**src/rtl/seven_segment_scanner.sv**
```systemverilog
// Time-multiplexed scan controller for common-anode seven-segment digits.
// New values are staged in a pending register and take effect only at frame boundaries.
module seven_segment_scanner #(
    parameter int DIGITS       = 4,
    parameter int CLK_DIV      = 50000,
    parameter int BLANK_CYCLES = 500
) (
    input  logic                  clk,
    input  logic                  rst,
    input  logic                  en,
    input  logic [4*DIGITS-1:0]   value,
    input  logic [DIGITS-1:0]     dp_in,
    input  logic                  load,
    input  logic                  lz_blank,
    output logic [DIGITS-1:0]     anode,
    output logic [6:0]            seg,
    output logic                  dp,
    output logic                  frame_done
);
    localparam int CNT_W = $clog2(CLK_DIV);
    localparam int DIG_W = (DIGITS > 1) ? $clog2(DIGITS) : 1;
    localparam logic [CNT_W-1:0] CNT_MAX   = CNT_W'(CLK_DIV - 1);
    localparam logic [CNT_W-1:0] BLANK_LIM = CNT_W'(BLANK_CYCLES);
    localparam logic [DIG_W-1:0] DIG_MAX   = DIG_W'(DIGITS - 1);

    typedef enum logic {ST_BLANK, ST_SHOW} state_t;

    state_t               state_q, state_d;
    logic [CNT_W-1:0]     cnt_q, cnt_d;
    logic [DIG_W-1:0]     digit_q, digit_d;
    logic                 en_q;
    logic                 pend_q, pend_d;
    logic [4*DIGITS-1:0]  pend_val_q, pend_val_d;
    logic [DIGITS-1:0]    pend_dp_q, pend_dp_d;
    logic [4*DIGITS-1:0]  shadow_val_q, shadow_val_d;
    logic [DIGITS-1:0]    shadow_dp_q, shadow_dp_d;
    logic [DIGITS-1:0]    anode_q, anode_d;
    logic [6:0]           seg_q, seg_d;
    logic                 dp_q, dp_d;
    logic                 frame_done_q, frame_done_d;
    logic                 boundary;
    logic [DIGITS-1:0]    lz_mask;

    function automatic logic [6:0] hex_to_seg(input logic [3:0] nib);
        case (nib)
            4'h0: hex_to_seg = 7'b1000000;
            4'h1: hex_to_seg = 7'b1111001;
            4'h2: hex_to_seg = 7'b0100100;
            4'h3: hex_to_seg = 7'b0110000;
            4'h4: hex_to_seg = 7'b0011001;
            4'h5: hex_to_seg = 7'b0010010;
            4'h6: hex_to_seg = 7'b0000010;
            4'h7: hex_to_seg = 7'b1111000;
            4'h8: hex_to_seg = 7'b0000000;
            4'h9: hex_to_seg = 7'b0010000;
            4'hA: hex_to_seg = 7'b0001000;
            4'hB: hex_to_seg = 7'b0000011;
            4'hC: hex_to_seg = 7'b1000110;
            4'hD: hex_to_seg = 7'b0100001;
            4'hE: hex_to_seg = 7'b0000110;
            default: hex_to_seg = 7'b0001110;
        endcase
    endfunction

    // A digit is a leading zero when it and everything above it is zero and it carries no dp.
    always_comb begin
        logic hi_zero;
        hi_zero = 1'b1;
        lz_mask = '0;
        for (int i = DIGITS - 1; i > 0; i--) begin
            hi_zero    = hi_zero & (shadow_val_q[4*i +: 4] == 4'h0);
            lz_mask[i] = hi_zero & ~shadow_dp_q[i];
        end
    end

    always_comb begin
        boundary     = en & (~en_q | ((cnt_q == CNT_MAX) & (digit_q == DIG_MAX)));
        cnt_d        = cnt_q;
        digit_d      = digit_q;
        state_d      = state_q;
        pend_d       = pend_q;
        pend_val_d   = pend_val_q;
        pend_dp_d    = pend_dp_q;
        shadow_val_d = shadow_val_q;
        shadow_dp_d  = shadow_dp_q;
        anode_d      = '1;
        seg_d        = 7'h7F;
        dp_d         = 1'b1;
        frame_done_d = 1'b0;

        if (!en) begin
            cnt_d   = '0;
            digit_d = '0;
            state_d = ST_BLANK;
        end else begin
            if (cnt_q == CNT_MAX) begin
                cnt_d   = '0;
                digit_d = (digit_q == DIG_MAX) ? '0 : digit_q + 1'b1;
            end else begin
                cnt_d = cnt_q + 1'b1;
            end
            if (BLANK_CYCLES == 0 || cnt_d == BLANK_LIM) begin
                state_d = ST_SHOW;
            end else if (cnt_d == '0) begin
                state_d = ST_BLANK;
            end
        end

        // The shadow takes the pending content as it was before this cycle's load.
        if (boundary && pend_q) begin
            shadow_val_d = pend_val_q;
            shadow_dp_d  = pend_dp_q;
        end
        if (load) begin
            pend_d     = 1'b1;
            pend_val_d = value;
            pend_dp_d  = dp_in;
        end else if (boundary) begin
            pend_d = 1'b0;
        end

        if (en && state_q == ST_SHOW && !(lz_blank && lz_mask[digit_q])) begin
            anode_d[digit_q] = 1'b0;
            seg_d            = hex_to_seg(shadow_val_q[4*digit_q +: 4]);
            dp_d             = ~shadow_dp_q[digit_q];
        end
        frame_done_d = en && state_q == ST_SHOW && cnt_q == CNT_MAX && digit_q == DIG_MAX;
    end

    always_ff @(posedge clk or posedge rst) begin
        if (rst) begin
            state_q      <= ST_BLANK;
            cnt_q        <= '0;
            digit_q      <= '0;
            en_q         <= 1'b0;
            pend_q       <= 1'b0;
            pend_val_q   <= '0;
            pend_dp_q    <= '0;
            shadow_val_q <= '0;
            shadow_dp_q  <= '0;
            anode_q      <= '1;
            seg_q        <= 7'h7F;
            dp_q         <= 1'b1;
            frame_done_q <= 1'b0;
        end else begin
            state_q      <= state_d;
            cnt_q        <= cnt_d;
            digit_q      <= digit_d;
            en_q         <= en;
            pend_q       <= pend_d;
            pend_val_q   <= pend_val_d;
            pend_dp_q    <= pend_dp_d;
            shadow_val_q <= shadow_val_d;
            shadow_dp_q  <= shadow_dp_d;
            anode_q      <= anode_d;
            seg_q        <= seg_d;
            dp_q         <= dp_d;
            frame_done_q <= frame_done_d;
        end
    end

    assign anode      = anode_q;
    assign seg        = seg_q;
    assign dp         = dp_q;
    assign frame_done = frame_done_q;
endmodule

```
**config.mk**
```make
export PLATFORM = ihp-sg13g2
export DESIGN_NAME = seven_segment_scanner
export DESIGN_NICKNAME = d
export VERILOG_FILES = /design/src/rtl/seven_segment_scanner.sv
export SDC_FILE = /design/constraint.sdc
export NUM_CORES = 1
export LEC_CHECK = 0
export ABC_AREA = 1
export BUFFER_PORTS_ARGS = -buffer_cell sg13g2_buf_1
export CAP_MARGIN = 20
export CORE_MARGIN = 20
export CORE_UTILIZATION = 40
export CTS_CLUSTER_DIAMETER = 40
export DETAILED_ROUTE_END_ITERATION = 16
export PLACE_DENSITY = 0.58
export SYNTH_ARGS = -nofsm -noshare
export SYNTH_HDL_FRONTEND = slang
export SYNTH_SLANG_ARGS = --single-unit
```
**constraint.sdc**
```tcl
create_clock -name clk -period 1.9 [get_ports clk]
set_input_delay 0.285 -clock clk [delete_from_list [all_inputs] [get_ports clk]]
set_output_delay 0.285 -clock clk [all_outputs]
set_load 0.01 [all_outputs]
```
Word-level counts from Yosys, hierarchy flattened
Memory sizes are Yosys's and may differ from the RTL's.
Cells that the tools add are included.
{"block": "totals", "out_inout_bits": 13, "romBits": 112, "word_cells": 71, "input_bits": 25, "ff_bits": 74, "mem_count": 1, "ramBits": 0, "latch_bits": 0}
{"block": "op_classes", "mul": 0, "div_mod_pow": 0, "add_sub_neg": 2, "n_mux": 20, "magnitude_cmp": 2, "shifts": 1, "bitwise": 14, "reduce_logical": 13, "n_eq_ne": 5}
{"name": "(name not given)", "words": 16, "width": 7, "rd": 1, "rd_clocked_by_memory_dff": 0, "wr": 0, "line": "45", "rtl": "case (nib)"}
{"op": "2-to-1 mux 16 bit", "n": 3}
{"op": "adder 16 x 1 -> 16 bit, second input constant", "n": 1}
{"op": "== test 16 bit, second input constant", "n": 1}
{"op": "== test 16 x 9 -> 1 bit, second input constant", "n": 1}
{"op": "zero test 16 bit", "n": 1}
{"op": "indexed part select 16 x 5 -> 4 bit", "n": 1}
{"op": "zero test 4 bit", "n": 3}
{"op": "2-to-1 mux 1 bit", "n": 9}
{"op": "bitwise AND 1 bit", "n": 7}
{"op": "logical AND 1 bit", "n": 7}
{"op": "2-to-1 mux 7 bit", "n": 1}
{"op": "2-to-1 mux 2 bit", "n": 3}
{"op": "NOT 1 bit", "n": 5}
{"op": "binary-select mux 1 bit (select 2 bit)", "n": 2}
{"op": "2-to-1 mux 4 bit", "n": 1}
{"op": "NOT 4 bit", "n": 1}
{"op": "less-than comparator 2 x 3 -> 1 bit, second input constant", "n": 1}
{"op": "!= test 3 x 1 -> 1 bit, second input constant", "n": 1}
{"op": "adder 2 x 1 -> 2 bit, second input constant", "n": 1}
{"op": "demux 1 bit (select 2 bit)", "n": 1}
{"op": "== test 2 bit, second input constant", "n": 1}
{"op": "greater-or-equal comparator 2 x 1 -> 1 bit, second input constant", "n": 1}
{"op": "!= test 2 x 1 -> 1 bit, second input constant", "n": 1}
{"op": "nonzero test 2 bit", "n": 1}
{"op": "2 further kinds", "n": 2}

Logic depth before layout (Yosys ltp)
Gate-level depths: netlist of run 1.
{"block": "depth", "word_depth": 10, "ltp_mapped": 14, "depth_no_buf": 14}

Worst setup path after synthesis of run 1
No wires, ideal clock.
{"block": "synth_path", "kind": "register -> register", "from": "register cnt_q[0]", "to": "register state_q", "n_path_buf": 0, "arrival_ns": 1.345, "setup_slack_ns": 0.437, "required_ns": 1.782, "stages_incl_launch_ff": 13, "path_cell_list": "dfrbpq_1 -> nand2_2 -> nor3_2 -> nand4_1 -> nor3_2 -> nand3_1 -> nor3_2 -> nand3_1 -> nand3_1 -> nand2_2 -> nand3_1 -> nand2_1 -> nand2_1"}
{"block": "synth_via", "elab_chain_cells": 6}
{"element": "start: declaration", "line": "29", "rtl": "logic [CNT_W-1:0] cnt_q, cnt_d;"}
{"element": "start signal: assignment", "line": "147", "rtl": "cnt_q <= cnt_d;"}
{"element": "adder 16 x 1 -> 16 bit or == test 16 bit (tied branches)", "line": "100, 96"}
{"element": "2-to-1 mux 16 bit (*)", "line": "96", "rtl": "if (cnt_q == CNT_MAX) begin"}
{"element": "2-to-1 mux 16 bit (*)", "line": "91", "rtl": "if (!en) begin"}
{"element": "== test 16 x 9 -> 1 bit", "line": "102", "rtl": "if (BLANK_CYCLES == 0 || cnt_d == BLANK_LIM) begin"}
{"element": "2-to-1 mux 1 bit", "line": "102"}
{"element": "2-to-1 mux 1 bit", "line": "91"}
{"element": "end signal: assignment", "line": "146", "rtl": "state_q <= state_d;"}
{"element": "end: declaration", "line": "28", "rtl": "state_t state_q, state_d;"}
Every way passes the cells marked *; elsewhere a longest branch is shown, timed or not. The select of a mux whose other input is x is not followed.
A chain may end at the register's enable or synchronous reset.

Worst setup path after layout of run 1
Same ends and word-level chain as after synthesis.

==> results of run 1 <==
[through the flow]
| step | power [mW] | cells |
|---|---|---|
| finish | 3.53 | 459 |
| global route | 3.66 | 459 |
| CTS | 3.55 | 459 |
| detailed placement | 2.50 | 436 |
| global placement | 2.50 | 436 |
| floorplan | 2.44 | 384 |
[logic make-up after synthesis]
logic type      Yosys count
flops                    74
compound gates           62
buf+inv                  76
simple gates            168
xor+xnor                  4
[flip-flops by register name (all words and copies together) (netlist names)]
signal        cells
digit_q           2
pend_dp_q         4
dp                1
cnt_q            16
pend_val_q       16
state_q           1
pend_q            1
en_q              1
shadow_val_q     16
seg               7
anode             4
frame_done        1
shadow_dp_q       4
[layout make-up]
class | count | area (um2) | area share
Sequential cell | 74 | 3630 | 0.525
Multi-Input combinational cell | 234 | 2040 | 0.295
Timing Repair Buffer | 64 | 468 | 0.0678
Clock buffer | 17 | 392 | 0.0567
Inverter | 64 | 350 | 0.0507
Clock inverter | 6 | 32.7 | 0.00473
[power breakdown]
group / switching, mW / internal (mW)
Combinational: 0.129 / 0.0728
Clock: 0.403 / 0.643
Sequential: 0.0417 / 2.24
Total: 0.574 / 2.95
[cell usage after synthesis, drive strengths merged]
cell,number
nand4,6
nand3,13
nor3,21
nand3b,1
xnor2,4
and2,5
and3,2
nor4,4
a221oi,1
nand2,73
inv,64
buf,12
nor2,38
nor2b,3
a22oi,6
dfrbpq,74
a21oi,9
o21ai,46
nand2b,2
[cells in the final DEF, fill, tap and decap left out, drive strengths merged]
master / synthesis / layout
a21oi: 9 / 9
a221oi: 1 / 1
a22oi: 6 / 6
and2: 5 / 5
and3: 2 / 2
buf: 12 / 81
dfrbpq: 74 / 74
inv: 64 / 70
nand2: 73 / 73
nand2b: 2 / 2
nand3: 13 / 13
nand3b: 1 / 1
nand4: 6 / 6
nor2: 38 / 38
nor2b: 3 / 3
nor3: 21 / 21
nor4: 4 / 4
o21ai: 46 / 46
xnor2: 4 / 4
[per-layer routing]
metal   wire [um]  part of all wire  track usage  up-vias
Metal5          0                 0            0        -
Metal4        239             0.026            0        0
Metal3       4270              0.46       0.0874       40
Metal2       4740              0.51        0.121     1026
Metal1          -                 -            -     1440
[worst paths after layout]
kind / start / to / cells after the start
worst max-delay path: cnt_q[0] / state_q / 12
worst min-delay path: value[9] / pend_val_q[9] / 3
worst max register to register: cnt_q[0] / state_q / 12
worst min register to register: cnt_q[0] / cnt_q[0] / 1
max in group asynchronous: rst / pend_val_q[12] / 5
min in group asynchronous: rst / pend_val_q[1] / 3
[worst min-delay path, delay by kind of cell]
| kind | cells | cell delay, ns |
|---|---|---|
| buf+inv | 1 | 0.05 |
| simple gates | 1 | 0.04 |
| compound gates | 1 | 0.04 |
==> summary.txt, run 1 <==
CORE AREA - 14400 um2
Startpoint types - register
Mapped Nets - 409
Dpl hpwl - 7.29 mm
Via density - 5.46
Routed WL per cell - 20.1 um
Dominant cell type by area after synthesis - dfrbpq_1
TritonCTS clock tree - done
Post-Syn Instances - 384
Worst-Skew Late Latency - 0.34 ns
# Post-CTS Setup Buffers - 0
Setup ws final - 0.196 ns
Synth top area share - 0.594
Hold Path Class - in2reg
IO buf count - 37
Worst-path clk slew - 0.03 ns
Root Buffer - buf_4
Cell area after layout - 6910 um2
Leakage power - 496 nW
DRC Markers - 0
Max_slew headroom - 0.871
Fillers - 874
Seq/Total Area, Yosys - 0.594
Crit path kind - reg2reg
Post-CTS Hold Fix Bufs - 0
Slowest stage delay, CP - 0.25 ns
Critical path capture point type - register
Number of global-route vias before repair - 2695
Largest net degree at the start of global routing - 17
Outcome - finished with violations
Post-Route Setup TNS - 0 ns
Worst-Margin Slew - 0.324 ns
Die Ht - 164 um
XOR/XNOR share of the synthesized area - 0.00952
Fmax - 587 MHz
Final Skew - 0.00555 ns
Largest family of logic cells by synthesized area - simple AND/OR/NAND/NOR gates
Violated checks - max-fanout violations
Worst hold slack - 0.107 ns
Number of synthesized register bits - 74
CTS max path bufs - 2
First-pass GRT wire length - 15.3 mm
Max IR drop VDD - 8.05 mV
CP required - 2.12 ns
Antenna diodes - 0
Via count - 2506
CTS buffer count - 17
Mux share of post-synthesis cell area - 0
Synth cell types - 22
Layout area overhead - 13.2%
ANT nets after route - 0
Die area - 26700 um2
Compound-Gate Fraction of Synth Area - 0.0948
Tapcell count - 0
Max-cap violations - 0
Final Util - 0.480
RSZ-0062 raised after global routing - false
Iteration count of the initial detailed-routing pass - 4
Place WS - 0.242 ns
Setup violators final - 0
R2R Setup Slk - 0.20 ns
Pins over their fanout limit - 1
Starting Density - 0.424
Clock sink count - 74
Final Cycle Share - 0.897
Crit-path leading delay family - simple AND/OR/NAND/NOR gates
Critical Path AT - 1.92 ns
Mapped cell area - 6100 um2
Slowest-stage cell, CP - nand4_1
Cell repeated most along the worst path - nand3_1
Share of cells above drive strength 1 - 0.0610
Die W - 164 um
# rows - 31
Mean Syn Cell Area - 15.9 um2
# IOs - 38
Initial antenna violation count - 0
GRT overflow - 0
CTS resizes - 0
Nets - 480
Cell breakdown of the critical path - nand2_2 > nor3_2 > nand4_1 > nor3_2 > nand3_1 > nor3_2 > nand3_1 > nand3_1 > nand2_2 > nand3_1 > nand2_1 > nand2_1
Final slew viol count - 0
Pwr/cell area - 511 nW/um2
GP Congestion - 0.492
Synth area leaders - dfrbpq_1 (59%), nand2_1 (8.4%), o21ai_1 (6.8%)
Syn. warnings - 1
H-tree levels - 4
Post-DP Area - 6480 um2
Final Critical Period - 1.70 ns
Initial DRC Count - 155
GRT Total Usage - 0.0511
Routed WL - 9.25 mm
Critical path buffer and inverter count - 0
Simple-gate share of the synthesized area - 0.230
Final hold vios - 0
Max FO, Critical Path - 6
Note: power is estimated with default switching activity, not from simulation.
==> run 2, diff against run 1 <==
--- a/config.mk
+++ b/config.mk
@@ -8,11 +8,13 @@
 export ABC_AREA = 1
 export BUFFER_PORTS_ARGS = -buffer_cell sg13g2_buf_1
 export CAP_MARGIN = 20
+export CELL_PAD_IN_SITES_DETAIL_PLACEMENT = 0
+export CELL_PAD_IN_SITES_GLOBAL_PLACEMENT = 1
 export CORE_MARGIN = 20
 export CORE_UTILIZATION = 40
 export CTS_CLUSTER_DIAMETER = 40
 export DETAILED_ROUTE_END_ITERATION = 16
-export PLACE_DENSITY = 0.58
+export PLACE_DENSITY = 0.7
 export SYNTH_ARGS = -nofsm -noshare
 export SYNTH_HDL_FRONTEND = slang
 export SYNTH_SLANG_ARGS = --single-unit
==> run 2 against run 1 <==
  * Highest routed layer unchanged
  * Critical path type unchanged
  * Non-clock buffer count is 1 higher
  * The run still ends with max-fanout violations unresolved
  * Register-to-register slack improved by 0.02 ns
  * Core utilization is essentially flat
  * Final cell count increased by 0.22%
  * Total power about the same
==> summary.txt, run 2 (synthesis gave the netlist of run 1 again) <==
Outcome - finished with violations (unchanged)
Violated checks - max-fanout violations (unchanged)
Nets - 481 (was 480)
CTS resizes - 0 (unchanged)
Final Cycle Share - 0.887 (was 0.897)
Largest net degree at the start of global routing - 17 (unchanged)
ANT nets after route - 0 (unchanged)
CTS max path bufs - 2 (unchanged)
Cell repeated most along the worst path - nand3_1 (unchanged)
CORE AREA - 14400 um2 (unchanged)
Post-CTS Hold Fix Bufs - 0 (unchanged)
Via count - 2550 (was 2506)
GRT Total Usage - 0.0524 (was 0.0511)
Worst-path clk slew - 0.03 ns (about the same)
Reg-to-reg endpoint - state_q (unchanged)
IO buf count - 37 (unchanged)
Crit-path leading delay family - simple AND/OR/NAND/NOR gates (unchanged)
Number of global-route vias before repair - 2617 (was 2695)
Final Critical Period - 1.69 ns (was 1.70 ns)
Setup violators final - 0 (unchanged)
DRC Markers - 0 (unchanged)
Starting Density - 0.424 (unchanged)
GP Congestion - 0.492 (about the same)
Iteration count of the initial detailed-routing pass - 4 (unchanged)
Die area - 26700 um2 (unchanged)
Clock sink count - 74 (unchanged)
Initial DRC Count - 93 (was 155)
Area of the multi-input gates - 2040 um2 (unchanged)
# rows - 31 (unchanged)
RR Startpoint - cnt_q[0] (unchanged)
Reg2Reg Depth - 12 (unchanged)
First-pass GRT wire length - 15.6 mm (was 15.3 mm)
Tapcell count - 0 (unchanged)
Fmax - 593 MHz (was 587 MHz)
H-tree levels - 4 (unchanged)
Routed WL - 9.51 mm (was 9.25 mm)
Sequential cell area - 3630 um2 (unchanged)
Slowest stage delay, CP - 0.25 ns (about the same)
Max-cap violations - 0 (unchanged)
CTS buffer count - 17 (unchanged)
Routed WL per cell - 20.7 um (was 20.1 um)
Root Buffer - buf_4 (unchanged)
Die W - 164 um (unchanged)
CP required - 2.12 ns (about the same)
Antenna diodes - 0 (unchanged)
# Post-CTS Setup Buffers - 0 (unchanged)
Die Ht - 164 um (unchanged)
HP Start - dp_in[0] (was value[9])
Most frequent cells in the layout - dfrbpq_1 (74), nand2_1 (71), inv_1 (69) (unchanged)
Critical path buffer and inverter count - 0 (unchanged)
Hold Path Depth - 3 (unchanged)
Startpoint types - register (unchanged)
RSZ-0062 raised after global routing - false (unchanged)
Cell breakdown of the critical path - nand2_2 > nor3_2 > nand4_1 > nor3_2 > nand3_1 > nor3_2 > nand3_1 > nand3_1 > nand2_2 > nand3_1 > nand2_1 > nand2_1 (unchanged)
Largest regs - cnt_q (16), pend_val_q (16), shadow_val_q (16) (unchanged)
Pwr/cell area - 511 nW/um2 (about the same)
Final hold vios - 0 (unchanged)
Share of cells above drive strength 1 - 0.0565 (was 0.0610)
Final Skew - 0.00242 ns (was 0.00555 ns)
Worst-Skew Late Latency - 0.33 ns (was 0.34 ns)
R2R Setup Slk - 0.21 ns (was 0.20 ns)
Initial antenna violation count - 0 (unchanged)
Most common cell after layout, fill and taps aside - dfrbpq_1 (unchanged)
Leakage power - 494 nW (was 496 nW)
Crit path kind - reg2reg (unchanged)
Critical path capture point type - register (unchanged)
Slowest-stage cell, CP - nand4_1 (unchanged)
Pins over their fanout limit - 1 (unchanged)
Dpl hpwl - 7.47 mm (was 7.29 mm)
Max FO, Critical Path - 6 (unchanged)
Max_slew headroom - 0.857 (was 0.871)
Hold Path Class - in2reg (unchanged)
Hold Crit Endpoint - pend_dp_q[0] (was pend_val_q[9])
Worst-Margin Slew - 0.359 ns (was 0.324 ns)
Max IR drop VDD - 11.5 mV (was 8.05 mV)
Post-Route Setup TNS - 0 ns (unchanged)
Via density - 5.54 (was 5.46)
Layout area overhead - 13.3% (was 13.2%)
Final slew viol count - 0 (unchanged)
Critical Path AT - 1.90 ns (was 1.92 ns)
Final Util - 0.480 (about the same)
GRT overflow - 0 (unchanged)
Fillers - 860 (was 874)
Design Power - 3.53 mW (about the same)
TritonCTS clock tree - done (unchanged)
# IOs - 38 (unchanged)
==> run 2: worst max-delay path by stage <==
stage | startpoint | endpoint | cells past startpoint
after floorplan | rst | anode[0] | 1
after global routing | cnt_q[0] | state_q | 13
final | cnt_q[0] | state_q | 12
after CTS | cnt_q[0] | state_q | 12
after global placement | cnt_q[0] | state_q | 13
after detailed placement | cnt_q[0] | state_q | 12
==> run 2: power breakdown <==
part	internal, mW	switching (mW)
Sequential	2.24	0.0442
Clock	0.643	0.402
Combinational	0.0726	0.130
==> run 2: cell type report <==
type,instances,share of cell area
Sequential cell,74,0.525
Multi-Input combinational cell,234,0.295
Timing Repair Buffer,65,0.0683
Clock buffer,17,0.0567
Inverter,64,0.0507
Clock inverter,6,0.00473
==> run 2: worst register-to-register path, stage by stage, from the launching register on <==
cell and delay, ns:
dfrbpq_1 0.20, nand2_2 0.07, nor3_2 0.18, nand4_1 0.25
nor3_2 0.17, nand3_1 0.19, nor3_2 0.14, nand3_1 0.12
nand3_1 0.08, nand2_2 0.05, nand3_1 0.04, nand2_1 0.05
nand2_1 0.03
==> run 2: through the flow <==
| stage | std cells | hold slack (ns) | setup WS [ns] | area [um2] |
|---|---|---|---|---|
| after CTS | 460 | 0.0887 | 0.228 | 6910 |
| final | 460 | 0.106 | 0.215 | 6910 |
| after detailed placement | 437 | 0.278 | 0.241 | 6490 |
| after global routing | 460 | 0.0870 | 0.00318 | 6910 |
| after floorplan | 384 | 0.258 | 0.119 | 6100 |
| after global placement | 437 | 0.269 | 0.265 | 6490 |
==> run 2: per-layer routing <==
metal   share of wire  wire [um]  up-vias  track usage
Metal5              0          0        -            0
Metal4          0.017        160        0            0
Metal3           0.48       4600       31       0.0901
Metal2           0.50       4750     1079        0.123
Metal1              -          -     1440            -
